==> src/rtl/ringed_squid_cpu4.sv <==
// ringed_squid_cpu4: 4-bit accumulator CPU driving an 11-bit nibble-addressed bus,
// one bus access per clock; HLT parks the address at 0x7FF.
`default_nettype none

module ringed_squid_cpu4 (
    input  logic       clk,
    input  logic       rst_n,
    input  logic       ena,
    input  logic [7:0] ui_in,
    input  logic [7:0] uio_in,
    output logic [7:0] uo_out,
    output logic [7:0] uio_out,
    output logic [7:0] uio_oe
);

    localparam logic [3:0] OP_LDI  = 4'h1;
    localparam logic [3:0] OP_LDA  = 4'h2;
    localparam logic [3:0] OP_STA  = 4'h3;
    localparam logic [3:0] OP_ADD  = 4'h4;
    localparam logic [3:0] OP_SUB  = 4'h5;
    localparam logic [3:0] OP_AND  = 4'h6;
    localparam logic [3:0] OP_OR   = 4'h7;
    localparam logic [3:0] OP_XOR  = 4'h8;
    localparam logic [3:0] OP_JMP  = 4'h9;
    localparam logic [3:0] OP_JZ   = 4'hA;
    localparam logic [3:0] OP_JC   = 4'hB;
    localparam logic [3:0] OP_ADDI = 4'hC;
    localparam logic [3:0] OP_NOT  = 4'hD;
    localparam logic [3:0] OP_HLT  = 4'hF;

    typedef enum logic [1:0] {
        S_FETCH = 2'd0,
        S_OPND  = 2'd1,
        S_EXEC  = 2'd2,
        S_HALT  = 2'd3
    } state_t;

    state_t      state_q, state_d;
    logic [10:0] pc_q, pc_d;
    logic [3:0]  a_q, a_d;
    logic        z_q, z_d;
    logic        c_q, c_d;
    logic [3:0]  ir_q, ir_d;
    logic [11:0] op_q, op_d;
    logic [1:0]  cnt_q, cnt_d;

    logic [3:0]  rdat;
    logic [10:0] pc_inc;
    logic [11:0] op_shift;
    logic [4:0]  add5;
    logic [4:0]  sub5;
    logic        acc_we;
    logic [3:0]  acc_res;
    logic        jmp_taken;
    logic [10:0] addr;
    logic        rw;
    logic        unused_ok;

    assign unused_ok = &{1'b0, ena, ui_in, uio_in[7:4]};

    assign rdat     = uio_in[3:0];
    assign pc_inc   = pc_q + 11'd1;
    assign op_shift = {op_q[7:0], rdat};
    assign add5     = {1'b0, a_q} + {1'b0, rdat};
    assign sub5     = {1'b0, a_q} - {1'b0, rdat};

    always_comb begin
        jmp_taken = 1'b0;
        case (ir_q)
            OP_JMP:  jmp_taken = 1'b1;
            OP_JZ:   jmp_taken = z_q;
            OP_JC:   jmp_taken = c_q;
            default: jmp_taken = 1'b0;
        endcase
    end

    always_ff @(posedge clk) begin
        if (!rst_n) begin
            state_q <= S_FETCH;
            pc_q    <= 11'd0;
            a_q     <= 4'd0;
            z_q     <= 1'b0;
            c_q     <= 1'b0;
            ir_q    <= 4'd0;
            op_q    <= 12'd0;
            cnt_q   <= 2'd0;
        end else begin
            state_q <= state_d;
            pc_q    <= pc_d;
            a_q     <= a_d;
            z_q     <= z_d;
            c_q     <= c_d;
            ir_q    <= ir_d;
            op_q    <= op_d;
            cnt_q   <= cnt_d;
        end
    end

    always_comb begin
        state_d = state_q;
        pc_d    = pc_q;
        c_d     = c_q;
        ir_d    = ir_q;
        op_d    = op_q;
        cnt_d   = cnt_q;
        acc_we  = 1'b0;
        acc_res = a_q;

        case (state_q)
            S_FETCH: begin
                ir_d  = rdat;
                pc_d  = pc_inc;
                cnt_d = 2'd0;
                if (rdat == OP_HLT) begin
                    state_d = S_HALT;
                end else if (rdat >= OP_LDI && rdat <= OP_ADDI) begin
                    state_d = S_OPND;
                end else if (rdat == OP_NOT) begin
                    acc_we  = 1'b1;
                    acc_res = ~a_q;
                end
            end
            S_OPND: begin
                op_d  = op_shift;
                pc_d  = pc_inc;
                cnt_d = cnt_q + 2'd1;
                if (ir_q == OP_LDI) begin
                    acc_we  = 1'b1;
                    acc_res = rdat;
                    state_d = S_FETCH;
                end else if (ir_q == OP_ADDI) begin
                    acc_we  = 1'b1;
                    acc_res = add5[3:0];
                    c_d     = add5[4];
                    state_d = S_FETCH;
                end else if (cnt_q == 2'd2) begin
                    // Third address nibble: jumps resolve here, data ops need a bus cycle
                    if (ir_q >= OP_JMP) begin
                        if (jmp_taken) begin
                            pc_d = op_shift[10:0];
                        end
                        state_d = S_FETCH;
                    end else begin
                        state_d = S_EXEC;
                    end
                end
            end
            S_EXEC: begin
                state_d = S_FETCH;
                case (ir_q)
                    OP_LDA: begin acc_we = 1'b1; acc_res = rdat; end
                    OP_ADD: begin acc_we = 1'b1; acc_res = add5[3:0]; c_d = add5[4]; end
                    OP_SUB: begin acc_we = 1'b1; acc_res = sub5[3:0]; c_d = ~sub5[4]; end
                    OP_AND: begin acc_we = 1'b1; acc_res = a_q & rdat; end
                    OP_OR:  begin acc_we = 1'b1; acc_res = a_q | rdat; end
                    OP_XOR: begin acc_we = 1'b1; acc_res = a_q ^ rdat; end
                    default: ;
                endcase
            end
            S_HALT: state_d = S_HALT;
            default: state_d = S_FETCH;
        endcase

        a_d = acc_we ? acc_res : a_q;
        z_d = acc_we ? (acc_res == 4'd0) : z_q;
    end

    always_comb begin
        addr = pc_q;
        rw   = 1'b0;
        case (state_q)
            S_EXEC: begin
                addr = op_q[10:0];
                rw   = (ir_q == OP_STA);
            end
            S_HALT:  addr = 11'h7FF;
            default: ;
        endcase
    end

    assign uo_out  = {rw, addr[10:4]};
    assign uio_out = {addr[3:0], (rw ? a_q : 4'h0)};
    assign uio_oe  = rw ? 8'hFF : 8'hF0;

endmodule

`default_nettype wire

==> config.mk <==
export PLATFORM = asap7
export DESIGN_NAME = ringed_squid_cpu4
export DESIGN_NICKNAME = d
export VERILOG_FILES = /design/src/rtl/ringed_squid_cpu4.sv
export SDC_FILE = /design/constraint.sdc
export NUM_CORES = 1
export LEC_CHECK = 0
export BUFFER_PORTS_ARGS = -buffer_cell BUFx2_ASAP7_75t_R
export CAP_MARGIN = 20
export CORE_MARGIN = 1
export CORE_UTILIZATION = 55
export CORNER = BC
export DETAILED_ROUTE_END_ITERATION = 8
export PLACE_DENSITY = 0.78
export SLEW_MARGIN = 20
export SYNTH_ARGS = -nofsm -noshare
export SYNTH_HDL_FRONTEND = slang
export SYNTH_SLANG_ARGS = --single-unit
==> constraint.sdc <==
# times in ps, capacitances in fF
create_clock -name clk -period 850 [get_ports clk]
set_input_delay 42.5 -clock clk [delete_from_list [all_inputs] [get_ports clk]]
set_output_delay 42.5 -clock clk [all_outputs]
set_load 5 [all_outputs]
# After elaboration in Yosys (flattened, before gate mapping)
# Index checks and enable logic that the tools add are counted.
word_totals:
  ff_bits: 36
  inputBits: 19
  elab_cells: 88
op_classes:
  add_sub_neg: 4
  magnitude_cmp: 3
  eq_ne: 23
  mux: 37
  bitwise_logic: 5
  reduce_logical: 8
ops:
  columns: ["op", "count"]
  rows:
  - ["11-bit 2-to-1 mux", 5]
  - ["11-bit one-hot mux with 2 select lines", 2]
  - ["4-bit equality test, second input constant", 7]
  - ["4-bit 2-to-1 mux", 7]
  - ["4-bit one-hot mux with 6 select lines", 1]
  - ["4-bit by 3-bit equality test with 1-bit output, second input constant", 4]
  - ["2-bit 2-to-1 mux", 6]
  - ["4-bit one-hot mux with 3 select lines", 1]
  - ["11-bit by 1-bit adder with 11-bit output, second input constant", 1]
  - ["1-bit 2-to-1 mux", 9]
  - ["4-bit by 2-bit equality test with 1-bit output, second input constant", 2]
  - ["2-bit one-hot mux with 4 select lines", 1]
  - ["2-bit equality test, second input constant", 3]
  - ["1-bit one-hot mux with 3 select lines", 2]
  - ["6-bit OR reduction", 1]
  - ["4-bit by 4-bit adder with 5-bit output", 1]
  - ["4-bit by 4-bit subtractor with 5-bit output", 1]
  - ["4-bit AND", 1]
  - ["4-bit by 1-bit equality test with 1-bit output, second input constant", 1]
  - ["4-bit by 1-bit greater-or-equal comparator with 1-bit output, second input constant", 1]
  - ["4-bit greater-or-equal comparator, second input constant", 1]
  - ["4-bit <= comparator, second input constant", 1]
  - ["4-bit logical NOT", 1]
  - ["2-bit inequality test, second input constant", 2]
  - ["other kinds (16)", 18]

# Depth between registers and ports, before layout
# Gate-level depths: netlist of run 1.
depth:
  word_depth: 8
  ltp_mapped: 14
  depth_no_buf: 13

# Least setup slack after synthesis of run 1
# OpenSTA, ideal clock, no wires.
synth_path:
  path_type: "reg-to-reg"
  from: "register a_q[0]"
  to: "register z_q"
  arrival_time_ps: 296.7
  required_ps: 843.9
  path_slack_ps: 547.2
  stages_incl_launch_ff: 15
  path_buffers: 1
  path_cell_list: "DFFHQNx1 BUFx2 INVx1 NAND2x1 FAx1 FAx1 INVx1 FAx1 INVx1 AND4x1 AOI211x1 OA211x2 OA211x2 AND4x1 AO31x2"
synth_between:
  elab_chain_len: 6
  elab_cells_between_ends: 14
  cone_classes: "add/sub: 2; mux: 7; bitwise: 4; reduce/logical: 1"
synth_lines:
  columns: ["element", "line_no", "rtl"]
  rows:
  - ["start: declaration", "40", "logic [3:0] a_q, a_d;"]
  - ["start signal: assignment", "81", "a_q <= 4'd0;"]
  - ["start signal: assignment", "90", "a_q <= a_d;"]
  - ["parallel branches: the longest is 4 deep, another holds 4-bit by 4-bit subtractor with 5-bit output", null, null]
  - ["4-bit one-hot mux with 3 select lines *", "109", "case (state_q)"]
  - ["4-bit logical NOT *", "165", "z_d = acc_we ? (acc_res == 4'd0) : z_q;"]
  - ["end signal: assignment", "91", "z_q <= z_d;"]
  - ["end: declaration", "41", "logic z_q, z_d;"]
# Mark *: on every way between the ends.
# A chain may end at the register's enable or synchronous reset.

# Final worst setup path of run 1
layout_path:
  from: "register state_q[1]"
  to: "output port uio_oe[2]"
layout_between:
  elab_chain_len: 3
layout_lines:
  columns: ["element", "line_no", "rtl"]
  rows:
  - ["start: declaration", "38", "state_t state_q, state_d;"]
  - ["start signal: assignment", "88", "state_q <= state_d;"]
  - ["2-bit equality test", "171", "case (state_q)"]
  - ["1-bit 2-to-1 mux", "171", null]
  - ["4-bit 2-to-1 mux", "183", "assign uio_oe = rw ? 8'hFF : 8'hF0;"]
  - ["end: declaration", "13", "output logic [7:0] uio_oe"]
# Every way passes these cells.

==> impl_metrics.yaml, run 1 <==
worst_setup_path:
  worstSetupStartpointType: "register"
  crit_arrival_ps: 352
  criticalPathCategory: "register to output port"
  critPathMaxFanout: 22
  cp-end-kind: "output port"
  critPathRequiredTime_ps: 808
timing:
  hold_viol_final: 0
  rsz0062_at_grt: "no"
  final.setup.tns_ps: 0
  slew_violations: 0
  finalClockSkew_ps: 3.720
  max-slew-margin-rel_pct: 56.93
  setup_viol: 0
  period_share_pct: 46.41
  worstMarginPinSlew_ps: 137.8
  layout_min_cycle_time_ps: 394.5
  max_freq_mhz: 2535
yosys:
  synthCells: 372
  synthXorXnorAreaFrac_pct: 2.928
  avgSynthCellArea_um2: 0.1178
  syn_area_um2: 43.81
  yosys-top-cells-count: "OA21x2, DFFHQNx1, BUFx2"
  ys.flop_type: "DFFHQNx1"
  synth_compound_area_share_pct: 34.31
  synth_cell_types: 38
  yosysSeqAreaShare_pct: 23.96
  synthAdderAreaFrac_pct: 2.762
  ys_top_cells_by_area: "DFFHQNx1, OA21x2, OA211x2, AND3x1, NAND2x1"
  synth_comb_area_leader: "compound AO/OA/AOI/OAI gates"
  yosysTopAreaCellShare_pct: 23.96
  yosys.area_share.simple_pct: 24.79
  synth_most_common_cell: "OA21x2"
  synthesis.yosys.warnings: 1
  ys_ff_latch: 36
  yosys.area.top_type: "DFFHQNx1"
  async_flop_share_pct: 0
routing:
  drtAntennaViolNets: 0
  drc: 0
  dr.pass1.iters: 4
  wl_um: 916
  via_count: 3369
  viasPerCell: 7.835
  top_layer: "M5"
  wire_per_inst_um: 2.130
  wl_m2_um: 343
  dr_wl_m4_um: 93
  drt_iter0_drc: 94
  m3_length_um: 450
floorplanning:
  die_x_um: 10.93
  io_pins: 43
  start_util_pct: 57.26
  core_area_um2: 76.52
  rows: 32
  die_area_um2: 119.4
  dieHeight_um: 10.93
placement:
  io_buffers: 25
  place_congestion: 0.5741
  hpwl_um: 643.3
clock_network:
  clkTransAtPathRegs_ps: 26
  clockBufferDepth: 2
  h-tree-depth: 2
  clock_latency_ps: 40
  clockRootBuffer: "BUFx2"
  hold_buffers: 0
  cts_resized: 0
  cts_buffers: 5
  cts_tree: "built"
  cts.sinks: 36
  cts_setup_buffers: 0
power_and_ir_drop:
  leakagePower_nw: 28.86
  powerDensity_mw_per_mm2: 5666
  ir_drop_mv: 1.230
flow_run:
  drv_cap: 0
final_layout:
  areaGrowthSynthToFinish_pct: 3.561
  utilization_pct: 59.30
  drive_above_1_share_pct: 36.61
  multi_input_area_um2: 28.39
  nFillCells: 414
  regArea_um2: 10.50
  nNetsFinal: 388
  diodes: 0
hold_path:
  hold_path_class: "input pin to register"
global_route:
  overflow: 0
  grt_max_degree: 33
  grt_first_pass_wirelength_mm: 1.470
  grt_pass1_vias: 3020
  grt_use_total_pct: 9.354
run_status:
  status: "completed"
==> sequential cells by signal, indices dropped and copies added (netlist names) <==
signal	count
state_q	2
cnt_q	2
pc_q	11
z_q	1
c_q	1
a_q	4
op_q	11
ir_q	4
==> worst max-delay path: stages, from the launching register on <==
cell,delay [ps]
DFFHQNx1,90
BUFx3,51
INVx1,45
NAND2x1,24
OR5x1,52
INVx1,21
BUFx2,24
==> through the flow <==
stage | instances | instance area, um2 | hold WS, ps | setup WS [ps] | power [mW]
floorplan | 375 | 43.94 | 51.08 | 547.2 | 0.1956
global placement | 422 | 44.26 | 52.44 | 502.0 | 0.2018
detailed placement | 422 | 44.26 | 53.81 | 498.0 | 0.2025
CTS | 430 | 45.37 | 30.56 | 452.3 | 0.2566
global route | 430 | 45.37 | 30.58 | 442.2 | 0.2641
finish | 430 | 45.37 | 32.61 | 455.5 | 0.2571
==> power breakdown <==
| group | total (mW) | internal [mW] | switching [mW] |
|---|---|---|---|
| clock | 0.0556 | 0.0321 | 0.0235 |
| sequential | 0.0956 | 0.0763 | 0.0194 |
| combinational | 0.106 | 0.0503 | 0.0555 |
==> worst paths after layout <==
path / from / to / cells past startpoint / slack [ps]
setup reg to reg: state_q[1]$_SDFFE_PN0P_ / pc_q[9]$_SDFFE_PN0P_ / 7 / 497
hold reg to reg: pc_q[10]$_SDFFE_PN0P_ / pc_q[10]$_SDFFE_PN0P_ / 2 / 54
hold / removal: uio_in[0] / op_q[0]$_SDFFE_PN0P_ / 2 / 33
setup / recovery: state_q[1]$_SDFFE_PN0P_ / uio_oe[2] / 6 / 456
==> placed cells by master, fill, tap and decap left out, drive strengths merged, types with 6 or more instances in the layout <==
| cell type | Yosys | final |
|---|---|---|
| OA21 | 38 | 38 |
| DFFHQN | 36 | 36 |
| BUF | 43 | 33 |
| INV | 31 | 32 |
| AND3 | 31 | 31 |
| NAND2 | 30 | 30 |
| OA211 | 25 | 25 |
| NOR2 | 24 | 24 |
| AO21 | 17 | 17 |
| AOI22 | 12 | 12 |
| OR3 | 11 | 11 |
| AND2 | 10 | 10 |
| AOI21 | 10 | 10 |
| AOI211 | 6 | 6 |
==> final cells by class <==
cell class                      instances  share of cell area [%]
Tie cell                                4                  0.3856
Clock buffer                            7                   2.281
Clock inverter                          1                  0.1607
Tap cell                               64                   4.113
Sequential cell                        36                   23.14
Timing Repair Buffer                   26                   4.210
Multi-Input combinational cell        261                   62.56
Inverter                               31                   3.149
==> routing by layer <==
metal / vias to the layer above / track usage (%)
M5: 0 / 2.864
M4: 34 / 1.961
M6: 0 / 0
M2: 1811 / 22.51
M3: 241 / 18.20
M7: - / 0
M1: 1283 / -
==> logic make-up (layout without fill, tap and decap cells) <==
logic type / Yosys count / count (layout)
xor gates and xnor gates: 8 / 8
and+or+nand+nor: 119 / 119
other: 1 / 4
adders and majority gates: 7 / 7
DFF: 36 / 36
AOI/OAI and AO/OA: 127 / 127
buffers and inverters: 74 / 65
No activity file was read; power rests on OpenSTA's default activity.
==> run 2, diff against run 1 <==
- CORE_UTILIZATION: 55 -> 53
- clock period: 850 -> 344 ps (I/O delays scaled with it)
==> run 2 against run 1 <==
Compared with the run above:
- sequential share of layout area rose by 0.052 points
- count of clock-buffer cells in the layout did not move
- final area fell by 0.23%
- non-clock buffer count rose by 4
- critical path type is now register to register
==> impl_metrics.yaml, run 2 (synthesis results as in run 1) <==
worst_setup_path:
  critPathRequiredTime_ps: 384
  cp_slowest_stage_delay_ps: 42
  cp-end-kind: "register"
  crit_chain: "INVx1 -> NAND2x1 -> FAx1 -> FAx1 -> INVx1 -> FAx1 -> INVx1 -> AND4x1 -> AOI211x1 -> OA211x2 -> OA211x2 -> AND4x1 -> AO31x2"
  worstSetupStartpointType: "register"
  crit_arrival_ps: 341
  reg2reg_from: "a_q[0]$_SDFFE_PN0P_"
  crit_path_top_delay_cell: "DFFHQNx1"
  criticalPathCategory: "register to register"
  startpoint: "a_q[0]$_SDFFE_PN0P_"
  critPathMaxFanout: 6
timing:
  worstMarginPinSlew_ps: 116.0
  final.setup.tns_ps: 0
  period_share_pct: 87.29
  max_freq_mhz: 3330
  rsz0062_at_grt: "no"
  layout_min_cycle_time_ps: 300.3
  setup_viol: 0
  max-slew-margin-rel_pct: 63.76
  hold_viol_final: 0
  finalClockSkew_ps: 2.725
  slew_violations: 0
  setup_ws_ps: 43.71
floorplanning:
  start_util_pct: 54.53
  rows: 33
  dieHeight_um: 11.09
  die_x_um: 11.09
  die_area_um2: 123.0
  io_pins: 43
  core_area_um2: 80.35
clock_network:
  clkTransAtPathRegs_ps: 24
  hold_buffers: 0
  cts_tree: "built"
  clockRootBuffer: "BUFx2"
  h-tree-depth: 2
  clockBufferDepth: 2
  clock_latency_ps: 38
  cts_setup_buffers: 0
  cts_resized: 0
  cts.sinks: 36
  cts_buffers: 5
routing:
  wl_um: 887
  drc: 0
  drt_iter0_drc: 114
  via_count: 3420
  viasPerCell: 7.862
  drtAntennaViolNets: 0
  dr.pass1.iters: 4
  wire_per_inst_um: 2.039
placement:
  hpwl_um: 635.3
  place_congestion: 0.5842
  dp_cells: 428
  io_buffers: 25
  pre_cts_ws_ps: 45.88
final_layout:
  stdcell_count: 435
  diodes: 0
  nFillCells: 428
  final_cell_mix: "OA21x2, DFFHQNx1, AND3x1"
  nNetsFinal: 392
  layout_commonest_cell: "OA21x2"
  areaGrowthSynthToFinish_pct: 3.328
  reg_top3: "op_q: 11 flops, pc_q: 11 flops"
  drive_above_1_share_pct: 37.13
global_route:
  grt_max_degree: 37
  grt_first_pass_wirelength_mm: 1.427
  grt_pass1_vias: 3077
  grt_use_total_pct: 8.828
  overflow: 0
power_and_ir_drop:
  powerDensity_mw_per_mm2: 12930
  leakagePower_nw: 28.79
  ir_drop_mv: 2.829
hold_path:
  hold_path_class: "input pin to register"
  holdCritStartpoint: "uio_in[0]"
run_status:
  status: "completed"
flow_run:
  drv_cap: 0
==> run 2: cell type report <==
cell class / instances / area [um2] / area share, %
sequential: 36 / 10.50 / 23.19
timing repair buffer: 30 / 2.260 / 4.992
clock buffer: 7 / 0.5978 / 1.320
tap: 66 / 1.925 / 4.251
inverter: 31 / 1.429 / 3.156
tie: 4 / 0.1750 / 0.3865
multi-input combinational: 261 / 28.39 / 62.71
==> run 2: power breakdown <==
group / leakage [nW] / internal, mW / switching (mW) / total, mW
logic: 22.5 / 0.127 / 0.151 / 0.278
clock network: 0.391 / 0.0336 / 0.0509 / 0.0845
registers: 5.85 / 0.188 / 0.0345 / 0.223
==> run 2: worst max-delay path, delay by kind of cell (launching register included) <==
| family | cells | cell delay (ps) |
|---|---|---|
| AO/OA/AOI/OAI | 4 | 76 |
| adder cells (fa/ha/maj) | 3 | 83 |
| buffers and inverters | 3 | 42 |
| flip-flops | 1 | 42 |
| AND/OR/NAND/NOR | 3 | 58 |
==> run 2: worst paths after layout <==
| path | to | slack [ps] | cells after the start |
|---|---|---|---|
| worst max-delay path | z_q$_SDFFE_PN0P_ | 44 | 13 |
| worst min-delay path | op_q[0]$_SDFFE_PN0P_ | 7 | 2 |
| worst max register to register | z_q$_SDFFE_PN0P_ | 44 | 13 |
| worst min register to register | cnt_q[1]$_SDFFE_PN0P_ | 54 | 2 |
==> run 2: per-layer routing <==
metal | wire [um] | global-route usage [%]
M2 | 324 | 20.65
M3 | 441 | 17.49
M4 | 93 | 2.004
M5 | 28 | 2.662
M6 | 0 | 0
M7 | 0 | 0
==> run 2: stage by stage <==
step                      hold slack [ps]  instance area [um2]  util (%)  power (mW)
after floorplan                     28.27                43.94         -      0.4833
after global placement              49.16                44.67     55.60      0.5016
after detailed placement            49.22                44.67     55.60      0.5033
after CTS                           5.074                45.27     56.34      0.5835
after global routing                4.511                45.27     56.34      0.6016
final                               6.966                45.27     56.34      0.5855
==> run 3, diff against run 2 <==
- RECOVER_POWER: unset -> 100
==> run 3 against run 2 <==
Compared with the run above:
- register-to-register slack got worse by 3 ps
- maximum frequency decreased by 0.92%
- cell count did not move
==> impl_metrics.yaml, run 3 (synthesis results as in run 1) <==
global_route:
  grt_use_m4_pct: 2.004
  grt_busiest_layer: "M2"
  grt_max_degree: 37
  grt_use_total_pct: 8.828
  grt_use_m2_pct: 20.65
  overflow: 0
  grt_use_m3_pct: 17.49
  grt_first_pass_wirelength_mm: 1.427
  grt_pass1_vias: 3077
clock_network:
  cts_resized: 0
  clkTransAtPathRegs_ps: 24
  cts.sinks: 36
  cts_tree: "built"
  cts_setup_buffers: 0
  cts_buffers: 5
  h-tree-depth: 2
  clockBufferDepth: 2
  clockRootBuffer: "BUFx2"
  clock_latency_ps: 38
  hold_buffers: 0
timing:
  holdWs_ps: 6.967
  setup_viol: 0
  max-slew-margin-rel_pct: 58.47
  final.setup.tns_ps: 0
  finalClockSkew_ps: 2.725
  max_freq_mhz: 3299
  rsz0062_at_grt: "no"
  slew_violations: 0
  worstMarginPinSlew_ps: 132.9
  setup_ws_ps: 40.91
  layout_min_cycle_time_ps: 303.1
  period_share_pct: 88.11
  hold_viol_final: 0
routing:
  dr_wl_m4_um: 93
  m3_length_um: 441
  dr.pass1.iters: 4
  wl_um: 887
  drt_iter0_drc: 114
  viasPerCell: 7.864
  drtAntennaViolNets: 0
  wire_per_inst_um: 2.039
  drc: 0
  wl_m2_um: 324
  via_count: 3421
worst_setup_path:
  crit_path_top_delay_cell: "DFFHQNx1"
  crit_arrival_ps: 334
  cp-end-kind: "register"
  crit_chain: "INVx1 -> AND2x2 -> AND5x2 -> NAND2x2 -> AND5x1 -> OA21x2 -> OA21x2"
  crit_path_frequent_cell: "OA21x2"
  critPathRequiredTime_ps: 375
  critPathMaxFanout: 18
  path_delay_family: "simple AND/OR/NAND/NOR gates"
  cp_num_buf_inv: 1
  worstSetupStartpointType: "register"
  cp_slowest_stage_delay_ps: 65
  criticalPathCategory: "register to register"
final_layout:
  nFillCells: 428
  final_cell_mix: "OA21x2, DFFHQNx1, AND3x1, BUFx2, NAND2x1"
  final_area_um2: 45.24
  layout_commonest_cell: "OA21x2"
  utilization_pct: 56.31
  drive_above_1_share_pct: 36.86
  reg_top3: "op_q: 11 flops, pc_q: 11 flops"
  areaGrowthSynthToFinish_pct: 3.261
  nNetsFinal: 392
  diodes: 0
floorplanning:
  start_util_pct: 54.53
  die_area_um2: 123.0
  dieHeight_um: 11.09
  die_x_um: 11.09
  core_area_um2: 80.35
  io_pins: 43
  rows: 33
placement:
  place_congestion: 0.5842
  pre_cts_ws_ps: 45.88
  hpwl_um: 635.3
  placed_area_um2: 44.67
  io_buffers: 25
power_and_ir_drop:
  ir_drop_mv: 2.828
  powerDensity_mw_per_mm2: 12950
  leakagePower_nw: 28.73
flow_run:
  drv_cap: 0
hold_path:
  hold_path_class: "input pin to register"
run_status:
  status: "completed"
[run 3: changes by cell type in the layout (fill, tap and decap cells not counted)]
cell,before,now
BUFx2,30,31
BUFx3,5,4
INVx1,27,28
INVx2,3,2
[run 3: worst reg2reg max path, delay by kind of cell (launching register included)]
family / cells / stage delay (ps)
buffers and inverters: 1 / 34
and+or+nand+nor: 4 / 166
AOI/OAI and AO/OA: 2 / 33
DFF: 1 / 65
[run 3: final timing paths]
check,startpoint,to,slack (ps),depth (start not counted)
max reg2reg,state_q[0]$_SDFFE_PN0P_,pc_q[9]$_SDFFE_PN0P_,41,7
max,state_q[0]$_SDFFE_PN0P_,pc_q[9]$_SDFFE_PN0P_,41,7
min reg2reg,cnt_q[1]$_SDFFE_PN0P_,cnt_q[1]$_SDFFE_PN0P_,54,2
min,uio_in[0],op_q[0]$_SDFFE_PN0P_,7,2
[run 3: layout make-up]
type | count | area [um2] | share of cell area [%]
clock buffers | 7 | 0.5978 | 1.321
inverters | 31 | 1.414 | 3.126
multi-input cells | 261 | 28.39 | 62.75
flip-flops and latches | 36 | 10.50 | 23.20
well taps | 66 | 1.925 | 4.254
tie cells | 4 | 0.1750 | 0.3867
repair buffers | 30 | 2.245 | 4.963
[run 3: power by group]
part           switching, mW  total, mW  internal [mW]
Combinational          0.151      0.279          0.128
Sequential            0.0343      0.223          0.188
Clock                 0.0509     0.0845         0.0336
[run 3: routing by layer]
metal / vias to the layer above / share of wire, %
M3: 266 / 50
M5: 0 / 3.2
M4: 42 / 10
M6: 0 / 0
M2: 1822 / 37
M7: - / 0
M1: 1291 / -
[run 3: through the flow]
stage | cells | power, mW
after CTS | 435 | 0.5835
after floorplan | 375 | 0.4833
after global placement | 428 | 0.5016
after detailed placement | 428 | 0.5033
final | 435 | 0.5858
after global routing | 435 | 0.6019
